## config.mk

```make
export PLATFORM = asap7
export DESIGN_NAME = division_sgn
export DESIGN_NICKNAME = d
export VERILOG_FILES = /design/src/rtl/division_sgn.sv
export SDC_FILE = /design/constraint.sdc
export NUM_CORES = 1
export LEC_CHECK = 0
export ABC_AREA = 1
export BUFFER_PORTS_ARGS = -buffer_cell BUFx4_ASAP7_75t_R
export CAP_MARGIN = 20
export CORE_MARGIN = 1.2
export CORE_UTILIZATION = 50
export CORNER = BC
export CTS_CLUSTER_DIAMETER = 20
export DETAILED_ROUTE_END_ITERATION = 8
export HOLD_SLACK_MARGIN = 10.0
export MAX_ROUTING_LAYER = M5
export PLACE_DENSITY = 0.76
export SYNTH_ARGS = -nofsm -noshare
export SYNTH_HDL_FRONTEND = slang
export SYNTH_SLANG_ARGS = --single-unit
export TNS_END_PERCENT = 100
```

## constraint.sdc

```tcl
# times in ps, capacitances in fF
create_clock -name clk -period 690 [get_ports clk]
set_input_delay 69 -clock clk [delete_from_list [all_inputs] [get_ports clk]]
set_output_delay 69 -clock clk [all_outputs]
set_load 0.5 [all_outputs]
```

## src/rtl/division_sgn.sv

```systemverilog
// Parametrised radix-2 restoring divider with signed/unsigned mode and a divide-by-zero flag.
// Result R packs {remainder, quotient}; start/busy/done handshake, one quotient bit per cycle.
module division_sgn #(
  parameter int unsigned W = 32
) (
  input  logic           clk,
  input  logic           rst,
  input  logic           start,
  input  logic           signed_mode,
  input  logic [W-1:0]   A,
  input  logic [W-1:0]   D,
  output logic [2*W-1:0] R,
  output logic           busy,
  output logic           done,
  output logic           div_zero
);

  localparam int unsigned CW = $clog2(W);

  localparam logic [1:0] S_IDLE = 2'd0;
  localparam logic [1:0] S_CALC = 2'd1;
  localparam logic [1:0] S_FIX  = 2'd2;

  logic [1:0]     state_q, state_d;
  logic [CW-1:0]  cnt_q, cnt_d;
  logic [W-1:0]   rem_q, rem_d;
  logic [W-1:0]   dvd_q, dvd_d;
  logic [W-1:0]   dmag_q, dmag_d;
  logic           qneg_q, qneg_d;
  logic           rneg_q, rneg_d;
  logic [2*W-1:0] r_q, r_d;
  logic           busy_q, busy_d;
  logic           done_q, done_d;
  logic           dz_q, dz_d;

  logic           a_neg, d_neg;
  logic [W-1:0]   a_mag, d_mag;
  logic [W:0]     shifted, trial;
  logic [W-1:0]   quo_fix, rem_fix;

  // Operand magnitudes and sign bookkeeping at acceptance
  assign a_neg = signed_mode & A[W-1];
  assign d_neg = signed_mode & D[W-1];
  assign a_mag = a_neg ? (W'(0) - A) : A;
  assign d_mag = d_neg ? (W'(0) - D) : D;

  // Trial subtract: remainder < divisor keeps shifted below 2^(W+1), so trial[W] is the sign
  assign shifted = {rem_q, dvd_q[W-1]};
  assign trial   = shifted - {1'b0, dmag_q};

  assign quo_fix = qneg_q ? (W'(0) - dvd_q) : dvd_q;
  assign rem_fix = rneg_q ? (W'(0) - rem_q) : rem_q;

  always_comb begin
    state_d = state_q;
    cnt_d   = cnt_q;
    rem_d   = rem_q;
    dvd_d   = dvd_q;
    dmag_d  = dmag_q;
    qneg_d  = qneg_q;
    rneg_d  = rneg_q;
    r_d     = r_q;
    busy_d  = busy_q;
    done_d  = 1'b0;
    dz_d    = 1'b0;

    case (state_q)
      S_IDLE: begin
        if (start) begin
          if (D == W'(0)) begin
            r_d    = {A, {W{1'b1}}};
            done_d = 1'b1;
            dz_d   = 1'b1;
          end else begin
            dvd_d   = a_mag;
            dmag_d  = d_mag;
            qneg_d  = a_neg ^ d_neg;
            rneg_d  = a_neg;
            rem_d   = W'(0);
            cnt_d   = CW'(0);
            busy_d  = 1'b1;
            state_d = S_CALC;
          end
        end
      end
      S_CALC: begin
        if (!trial[W]) begin
          rem_d = trial[W-1:0];
          dvd_d = {dvd_q[W-2:0], 1'b1};
        end else begin
          rem_d = shifted[W-1:0];
          dvd_d = {dvd_q[W-2:0], 1'b0};
        end
        cnt_d = cnt_q + CW'(1);
        if (cnt_q == CW'(W - 1)) begin
          state_d = S_FIX;
        end
      end
      S_FIX: begin
        r_d     = {rem_fix, quo_fix};
        done_d  = 1'b1;
        busy_d  = 1'b0;
        state_d = S_IDLE;
      end
      default: begin
        busy_d  = 1'b0;
        state_d = S_IDLE;
      end
    endcase
  end

  always_ff @(posedge clk) begin
    if (rst) begin
      state_q <= S_IDLE;
      cnt_q   <= '0;
      rem_q   <= '0;
      dvd_q   <= '0;
      dmag_q  <= '0;
      qneg_q  <= 1'b0;
      rneg_q  <= 1'b0;
      r_q     <= '0;
      busy_q  <= 1'b0;
      done_q  <= 1'b0;
      dz_q    <= 1'b0;
    end else begin
      state_q <= state_d;
      cnt_q   <= cnt_d;
      rem_q   <= rem_d;
      dvd_q   <= dvd_d;
      dmag_q  <= dmag_d;
      qneg_q  <= qneg_d;
      rneg_q  <= rneg_d;
      r_q     <= r_d;
      busy_q  <= busy_d;
      done_q  <= done_d;
      dz_q    <= dz_d;
    end
  end

  assign R        = r_q;
  assign busy     = busy_q;
  assign done     = done_q;
  assign div_zero = dz_q;

endmodule

```

==> impl_metrics.py, run 1 <==
metrics = {
    "placed_design": {
        "placed_area_um2": 237.4,
        "place_hpwl_um": 4043,
        "io_buffer_count": 134,
        "dp_slack_ps": 231.5,
        "gp_congestion": 0.6850,
    },
    "min_path": {
        "hold_path.startpoint": "rst",
        "hold_path_depth": 2,
        "hold_class": "in2reg",
        "hold_end": "R[8]",
    },
    "power": {
        "powerDensity_nw_per_um2": 9184,
        "vdd_drop_max_mv": 4.137,
        "total_power_mw": 2.262,
        "leakage_nw": 163.2,
    },
    "routing": {
        "post_drt_wl_per_cell_um": 2.357,
        "dr_total_vias": 16527,
        "wl_m3_um": 2554,
        "drt_first_pass_iters": 5,
        "m4_length_um": 492,
        "vias_per_cell": 7.512,
        "drc": 0,
        "drt_iter0_drc": 339,
        "wl_um": 5185,
        "maxUsedRoutingLayer": "M5",
        "m2_length_um": 2041,
        "detail-route-antenna-nets": 0,
    },
    "layout": {
        "n_antenna_cell": 0,
        "multi_input_area_um2": 155.7,
        "syn_to_final_growth_pct": 8.371,
        "drive_above_1_share_pct": 23.92,
        "n_fill_cell": 2325,
        "fin_area_um2": 246.3,
        "regArea_um2": 50.16,
        "fin_nets": 2100,
        "fin_util_pct": 54.97,
    },
    "worst_setup_path": {
        "crit_path_max_incr_delay_ps": 88,
        "reg2reg_depth": 8,
        "crit_arrival_ps": 471,
        "crit_slowest_cell": "DFFHQNx1",
        "worst_r2r_endpoint": "rem_q[27]",
        "path_class": "reg2reg",
        "worst-r2r-setup-slack_ps": 270,
        "critPathTopFamily": "buffers and inverters",
        "critical_path_required_ps": 741,
        "crit_buf_inv": 4,
        "cpMostUsedCell": "INVx1",
        "end_kind": "flip-flop",
        "crit_path_max_fanout": 46,
        "startpoint_type": "flip-flop",
        "regToRegStartpoint": "state_q[1]",
        "crit_chain": "INVx1 -> NOR2x1 -> BUFx3 -> INVx1 -> NAND2x2 -> INVx3 -> NAND2x1 -> AOI21x1",
    },
    "synthesis": {
        "syn_nets": 2050,
        "synthesis.area_um2": 227.3,
        "syn_area_per_cell_um2": 0.1147,
        "ys_top_cells_by_count": "INVx1, NAND2x1, AOI21x1",
        "synthDistinctLibCells": 37,
        "synth-async-reset-ratio_pct": 0,
        "yosys_most_used_dff": "DFFHQNx1",
        "synth_most_common_cell": "INVx1",
        "synth_seq_cells": 172,
        "yosys_warnings": 1,
        "seq_area_frac_synth_pct": 22.07,
        "synthesis.instances": 1981,
        "yosys.area.top_type": "DFFHQNx1",
        "synth_top_area_share_pct": 22.07,
        "synth_area_leaders": "DFFHQNx1, AOI21x1, NAND2x1",
    },
    "floorplanning": {
        "start_util_pct": 50.73,
        "placementRows": 78,
        "die_w_um": 23.72,
        "die_area_um2": 562.6,
        "dieHeight_um": 23.72,
        "pin_count": 135,
        "core_area_um2": 448.1,
    },
    "clock_tree": {
        "clk_latency_ps": 63,
        "cts_tree": "built",
        "clock-sinks": 172,
        "cts.root.buffer_cell": "BUFx8",
        "htreeDepth": 4,
        "clk_pin_slew_worst_paths_ps": 12,
        "cts_setup_buffers": 0,
        "clockBufferDepth": 2,
        "cts_made_buffers": 17,
        "ctsHoldBuffers": 0,
        "postCtsResizedCells": 0,
    },
    "global_route": {
        "grt_max_degree": 101,
        "grt_use_total_pct": 14.37,
        "grt_pass1_wl_um": 8001,
        "grt-ovfl-total": 0,
        "grt_pass1_vias": 15032,
    },
    "timing": {
        "min_period_ps": 419.5,
        "fmax_ghz": 2.384,
        "fin_tns_setup_ps": 0,
        "rsz0062_at_grt": "false",
        "setup_violations": 0,
        "final_hold_viol_count": 0,
        "relSlewSlack_pct": 5.773,
        "fin_ws_ps": 270.5,
        "final_max_slew_viol_count": 0,
        "min_period_over_period_pct": 60.80,
        "worstMarginPinSlew_ps": 301.5,
        "skew_ps": 6.182,
    },
    "status": {
        "status": "finished clean",
    },
    "job": {
        "max_cap_violations": 0,
    },
}
==> flip-flops by register name, indices dropped and copies added (netlist names) <==
signal    flops
state_q       2
R            64
done          1
div_zero      1
rneg_q        1
dvd_q        32
busy          1
rem_q        32
dmag_q       32
cnt_q         5
qneg_q        1
==> cell type report <==
| type | count | area share (%) |
|---|---|---|
| clock buffer | 23 | 2.877 |
| sequential | 172 | 20.36 |
| clock inverter | 9 | 0.7340 |
| tap | 156 | 1.847 |
| multi-input combinational | 1420 | 63.23 |
| inverter | 277 | 4.996 |
| timing repair buffer | 143 | 5.955 |
==> metal layers <==
metal  up-vias  global-route usage [%]
M5           0                   1.910
M3         873                   22.53
M7           -                       -
M4          91                   2.291
M2        9067                   26.74
M1        6496                       -
M6           0                       -
==> worst reg2reg max path: stages (launching register included) <==
cell and delay, ps:
DFFHQNx1 88, INVx1 33, NOR2x1 13, BUFx3 50, INVx1 40, NAND2x2 51, INVx3 69, NAND2x1 56
AOI21x1 11
==> how the worst max path moves through the flow <==
| stage | startpoint | end | slack, ps | cells past startpoint |
|---|---|---|---|---|
| after CTS | state_q[1] | rem_q[27] | 287 | 8 |
| after global placement | D[2] | cnt_q[0] | 237 | 11 |
| after detailed placement | D[1] | rem_q[25] | 232 | 12 |
| after floorplan | D[3] | cnt_q[0] | 399 | 11 |
| final | state_q[1] | rem_q[27] | 270 | 8 |
| after global routing | state_q[1] | rem_q[27] | 256 | 8 |
==> cells by family (layout without fill, tap and decap cells) <==
family	after synthesis	in the layout	synth area share (%)
adders and majority gates	1	1	0.08981
buffers and inverters	389	452	9.436
DFF	172	172	22.07
AOI/OAI and AO/OA	618	618	30.95
and+or+nand+nor	654	654	27.06
xor gates and xnor gates	147	147	10.39
==> placed cells by master (no fill, tap or decap), types with 3 or more instances in the layout <==
| cell | n |
|---|---|
| BUFx24 | 3 |
| AND4x1 | 9 |
| OAI21x1 | 144 |
| XOR2x2 | 110 |
| INVx2 | 7 |
| OR4x1 | 9 |
| OAI22x1 | 5 |
| CKINVDCx5p33 | 3 |
| INVx3 | 4 |
| INVx5 | 3 |
| BUFx3 | 7 |
| AND2x2 | 53 |
| AOI22x1 | 7 |
| BUFx4 | 134 |
| NOR3x1 | 19 |
| NAND2x1 | 239 |
| INVx1 | 267 |
| NAND3x1 | 20 |
| BUFx16f | 16 |
| XNOR2x2 | 34 |
| OR2x2 | 7 |
| OA211x2 | 9 |
| AOI221x1 | 20 |
| AND3x1 | 62 |
| AO21x1 | 124 |
| DFFHQNx1 | 172 |
| NAND2x2 | 9 |
| NOR2x1 | 215 |
| OA21x2 | 71 |
| NOR2x2 | 8 |
| AOI211x1 | 13 |
| AOI21x1 | 223 |
==> per-stage QoR <==
| stage | std cells | hold WS [ps] |
|---|---|---|
| after CTS | 2200 | 22.50 |
| after detailed placement | 2168 | 36.29 |
| after global routing | 2200 | 24.69 |
| after global placement | 2167 | 36.28 |
| final | 2200 | 28.24 |
| after floorplan | 1981 | 35.13 |
==> report_power, final <==
part | internal [mW] | switching (mW) | leakage, nW
logic | 0.500 | 0.768 | 127
clock network | 0.307 | 0.186 | 7.93
registers | 0.428 | 0.0731 | 28.1
total | 1.23 | 1.03 | 163
Note: power is estimated with default switching activity, not from simulation.
==> inputs of run 2 (changes only) <==
clock period = 410 ps   (was 690 ps; I/O delays follow)
==> run 2 against run 1 <==
  * First-iteration DRC count fell by 38%
  * Clock power rose by 63%
  * Sequential cell count did not move
  * Cell count rose by 2.1%
  * Core utilization rose by 0.58 points
  * Critical path depth rose by 5
  * Critical path type unchanged
  * Critical endpoint is now rem_q[25]
  * Highest routed layer unchanged
==> impl_metrics.py, run 2 (synthesis results as in run 1) <==
metrics = {
    "status": {
        "status": "finished clean",
    },
    "job": {
        "max_cap_violations": 0,
    },
    "worst_setup_path": {
        "worst_r2r_endpoint": "rem_q[25]",
        "critical_path_required_ps": 458,
        "reg2reg_depth": 13,
        "end_kind": "flip-flop",
        "crit_chain": "INVx1 -> FAx1 -> INVx1 -> OAI21x1 -> AOI21x1 -> NAND2x1 -> AOI21x1 -> OAI21x1 -> NAND3x2 -> BUFx3 -> AOI21x1 -> OAI21x1 -> AOI21x1",
        "crit_arrival_ps": 391,
        "startpoint_type": "flip-flop",
        "crit_buf_inv": 3,
        "path_class": "reg2reg",
        "worst-r2r-setup-slack_ps": 67,
        "crit_path_max_incr_delay_ps": 58,
        "cpMostUsedCell": "AOI21x1",
        "crit_path_max_fanout": 13,
        "critical_path_depth": 13,
        "regToRegStartpoint": "rem_q[0]",
        "crit_slowest_cell": "DFFHQNx1",
        "crit_start": "rem_q[0]",
        "critPathTopFamily": "compound AO/OA/AOI/OAI gates",
    },
    "routing": {
        "post_drt_wl_per_cell_um": 2.324,
        "m4_length_um": 414,
        "drc": 0,
        "vias_per_cell": 7.401,
        "drt_first_pass_iters": 6,
        "wl_m3_um": 2623,
        "drt_iter0_drc": 211,
        "detail-route-antenna-nets": 0,
        "wl_um": 5221,
        "dr_total_vias": 16630,
        "m2_length_um": 2053,
    },
    "timing": {
        "fin_tns_setup_ps": 0,
        "setup_violations": 0,
        "skew_ps": 5.821,
        "min_period_ps": 343.1,
        "final_hold_viol_count": 0,
        "fmax_ghz": 2.915,
        "rsz0062_at_grt": "false",
        "holdWs_ps": 12.63,
        "relSlewSlack_pct": 44.55,
        "final_max_slew_viol_count": 0,
        "worstMarginPinSlew_ps": 177.4,
        "min_period_over_period_pct": 83.69,
        "fin_ws_ps": 66.89,
    },
    "floorplanning": {
        "die_w_um": 23.72,
        "dieHeight_um": 23.72,
        "placementRows": 78,
        "core_area_um2": 448.1,
        "start_util_pct": 50.73,
        "die_area_um2": 562.6,
        "pin_count": 135,
    },
    "clock_tree": {
        "cts_setup_buffers": 0,
        "clock-sinks": 172,
        "postCtsResizedCells": 0,
        "clk_latency_ps": 63,
        "cts.root.buffer_cell": "BUFx8",
        "htreeDepth": 4,
        "clockBufferDepth": 2,
        "cts_tree": "built",
        "ctsHoldBuffers": 24,
        "clk_pin_slew_worst_paths_ps": 13,
        "cts_made_buffers": 17,
    },
    "min_path": {
        "hold_path.startpoint": "A[28]",
        "hold_class": "in2reg",
        "hold_path_depth": 4,
        "hold_end": "dvd_q[28]",
    },
    "global_route": {
        "grt-ovfl-total": 0,
        "grt_pass1_wl_um": 8096,
        "grt_max_degree": 56,
        "grt_use_total_pct": 14.59,
        "grt_pass1_vias": 15465,
    },
    "placed_design": {
        "place_hpwl_um": 4199,
        "io_buffer_count": 134,
        "gp_congestion": 0.7245,
        "placed_area_um2": 239.3,
        "dp_slack_ps": 66.82,
        "dpl.cell_count": 2191,
    },
    "layout": {
        "layout.cells.non_filler": 2247,
        "drive_above_1_share_pct": 25.63,
        "most-common-layout-cells": "INVx1, NAND2x1, AOI21x1",
        "fin_util_pct": 55.55,
        "fin_area_um2": 248.9,
        "fin_nets": 2147,
        "layout_commonest_cell": "INVx1",
        "largest_reg_flops": 64,
        "syn_to_final_growth_pct": 9.506,
        "n_antenna_cell": 0,
    },
    "power": {
        "total_power_mw": 3.804,
        "leakage_nw": 166.1,
        "vdd_drop_max_mv": 6.958,
        "powerDensity_nw_per_um2": 15280,
    },
}
==> run 2: worst max path at each step <==
| stage | endpoint | slack (ps) |
|---|---|---|
| after floorplan | rem_q[18] | 121 |
| after global placement | rem_q[29] | 72 |
| after detailed placement | rem_q[28] | 67 |
| after CTS | dvd_q[0] | 66 |
| after global routing | dvd_q[0] | 53 |
| final | rem_q[25] | 67 |
==> run 2: cell type report <==
cell class              instances  area, um^2
clock buffers                  24       6.998
clock inverters                 8      0.8019
fillers                      2304       199.2
inverters                     277       12.31
multi-input cells            1420       155.7
flip-flops and latches        172       50.16
well taps                     156       4.549
repair buffers                190       18.34
==> run 2: power breakdown <==
| group | leakage (nW) | internal (mW) | total, mW | switching (mW) |
|---|---|---|---|---|
| sequential | 28.1 | 0.721 | 0.842 | 0.121 |
| clock | 7.64 | 0.502 | 0.800 | 0.297 |
| combinational | 130 | 0.858 | 2.16 | 1.30 |
==> run 2: worst reg2reg max path, stage delays in order, from the launching register on <==
cell      delay (ps)
DFFHQNx1          58
INVx1             33
FAx1              33
INVx1             18
OAI21x1            9
AOI21x1           14
NAND2x1           13
AOI21x1           14
OAI21x1           22
NAND3x2           12
BUFx3             28
AOI21x1           47
OAI21x1           19
AOI21x1           11
==> run 2: routing by layer <==
metal / global-route usage (%) / part of all wire, %
M2: 26.34 / 39
M3: 23.62 / 50
M4: 1.818 / 7.9
M5: 2.350 / 2.5
M6: - / 0
M7: - / 0
==> inputs of run 3 (changes only) <==
clock period = 320 ps   (was 410 ps; I/O delays follow)
==> run 3 against run 2 <==
  * Clock power rose by 15%
  * Count of clock-buffer cells in the layout fell by 5
  * Register-to-register slack got worse by 52 ps
  * Highest routed layer unchanged
==> impl_metrics.py, run 3 (synthesis results as in run 1) <==
metrics = {
    "status": {
        "status": "finished clean",
    },
    "layout": {
        "fin_util_pct": 56.98,
        "regArea_um2": 50.16,
        "n_fill_cell": 2209,
        "drive_above_1_share_pct": 28.21,
        "layout.cells.non_filler": 2322,
        "multi_input_area_um2": 155.7,
        "largest_reg_flops": 64,
        "layout_commonest_cell": "INVx1",
        "fin_nets": 2223,
        "syn_to_final_growth_pct": 12.34,
        "most-common-layout-cells": "INVx1, NAND2x1, AOI21x1",
        "n_antenna_cell": 0,
    },
    "clock_tree": {
        "clk_pin_slew_worst_paths_ps": 11,
        "postCtsResizedCells": 0,
        "clockBufferDepth": 2,
        "ctsHoldBuffers": 78,
        "cts_made_buffers": 17,
        "cts_setup_buffers": 0,
        "clock-sinks": 172,
        "cts.root.buffer_cell": "BUFx8",
        "htreeDepth": 4,
        "clk_latency_ps": 63,
        "cts_tree": "built",
    },
    "power": {
        "total_power_mw": 4.833,
        "p_int_mw": 2.591,
        "power.share.combinational_pct": 59.3,
        "clkPwrFrac_pct": 19.1,
        "seqPwrFrac_pct": 21.6,
        "vdd_drop_max_mv": 7.683,
        "leakage_nw": 171.1,
        "switching_share_pct": 46.39,
        "powerDensity_nw_per_um2": 18930,
        "p_switching_mw": 2.242,
    },
    "routing": {
        "post_drt_wl_per_cell_um": 2.255,
        "detail-route-antenna-nets": 0,
        "wl_m3_um": 2604,
        "drt_iter0_drc": 206,
        "dr_total_vias": 17027,
        "drc": 0,
        "m2_length_um": 1985,
        "drt_first_pass_iters": 4,
        "wl_um": 5236,
        "m4_length_um": 504,
        "vias_per_cell": 7.333,
    },
    "floorplanning": {
        "pin_count": 135,
        "die_area_um2": 562.6,
        "dieHeight_um": 23.72,
        "core_area_um2": 448.1,
        "die_w_um": 23.72,
        "placementRows": 78,
        "start_util_pct": 50.73,
    },
    "global_route": {
        "grt-ovfl-total": 0,
        "grt_pass1_vias": 15726,
        "grt_max_degree": 64,
        "grt_use_total_pct": 14.75,
        "grt_pass1_wl_um": 8201,
    },
    "timing": {
        "fin_tns_setup_ps": 0,
        "min_period_ps": 304.7,
        "fin_ws_ps": 15.28,
        "final_hold_viol_count": 0,
        "rsz0062_at_grt": "false",
        "skew_ps": 6.960,
        "final_max_slew_viol_count": 0,
        "relSlewSlack_pct": 53.01,
        "min_period_over_period_pct": 95.23,
        "fmax_ghz": 3.282,
        "worstMarginPinSlew_ps": 150.4,
        "setup_violations": 0,
    },
    "min_path": {
        "hold_class": "in2reg",
    },
    "worst_setup_path": {
        "crit_arrival_ps": 349,
        "critical_path_required_ps": 364,
        "crit_path_max_fanout": 14,
        "end_kind": "flip-flop",
        "startpoint_type": "flip-flop",
        "path_class": "reg2reg",
    },
    "placed_design": {
        "io_buffer_count": 134,
        "dpl.cell_count": 2212,
        "place_hpwl_um": 4180,
        "dp_slack_ps": 14.21,
        "gp_congestion": 0.7097,
    },
    "job": {
        "max_cap_violations": 0,
    },
}
## run 3: changes by cell type in the layout (fill, tap and decap cells not counted), moves of 2 or more
| cell | change |
|---|---|
| BUFx2 | +53 |
| BUFx24 | -3 |
| BUFx3 | +12 |
| BUFx6f | +9 |
| CKINVDCx5p33 | +3 |
| CKINVDCx6p67 | +2 |
## run 3: layout make-up
type,instances,area share (%)
clock inverter,12,0.9079
timing repair buffer,266,9.679
clock buffer,19,2.170
inverter,277,4.820
multi-input combinational,1420,61.00
sequential,172,19.64
tap,156,1.782
## run 3: path summary, 6_finish.rpt
check	start	end	slack [ps]	cells after the start
setup / recovery	rem_q[29]	rem_q[23]	15	14
hold / removal	D[23]	dmag_q[23]	13	4
setup reg to reg	rem_q[29]	rem_q[23]	15	14
hold reg to reg	R[38]	R[38]	36	1
## run 3: routing by layer
metal | track usage (%) | up-vias | part of all wire, %
M1 | - | 6740 | -
M2 | 26.59 | 9282 | 38
M3 | 23.65 | 893 | 50
M4 | 2.024 | 112 | 9.6
M5 | 2.570 | 0 | 2.7
M6 | - | 0 | 0
M7 | - | - | 0
## run 3: stage by stage
stage | hold slack (ps) | cell area (um^2)
after floorplan | 35.13 | 227.3
after global placement | 36.15 | 241.7
after detailed placement | 36.31 | 241.7
after CTS | 10.48 | 255.3
after global routing | 11.23 | 255.3
final | 13.26 | 255.3
## run 3: power by group through the flow
stage	clock network [mW]	logic (mW)	registers, mW
after global routing	0.957	2.98	1.05
after floorplan	0	2.59	1.01
after CTS	0.932	2.85	1.04
after global placement	0	2.80	1.07
final	0.924	2.86	1.05
after detailed placement	0	2.82	1.07
## run 3: critical path, cell delays in order (launching register included)
cell and delay, ps:
DFFHQNx1 55, INVx3 16, NAND2x2 12, NAND2x1 25
NOR2x1 22, NAND2x2 17, NOR2x2 11, AOI21x1 23
INVx2 12, OAI21x1 20, NAND2x2 9, BUFx6f 21
NAND2x1 15, OAI21x1 10, AOI21x1 10
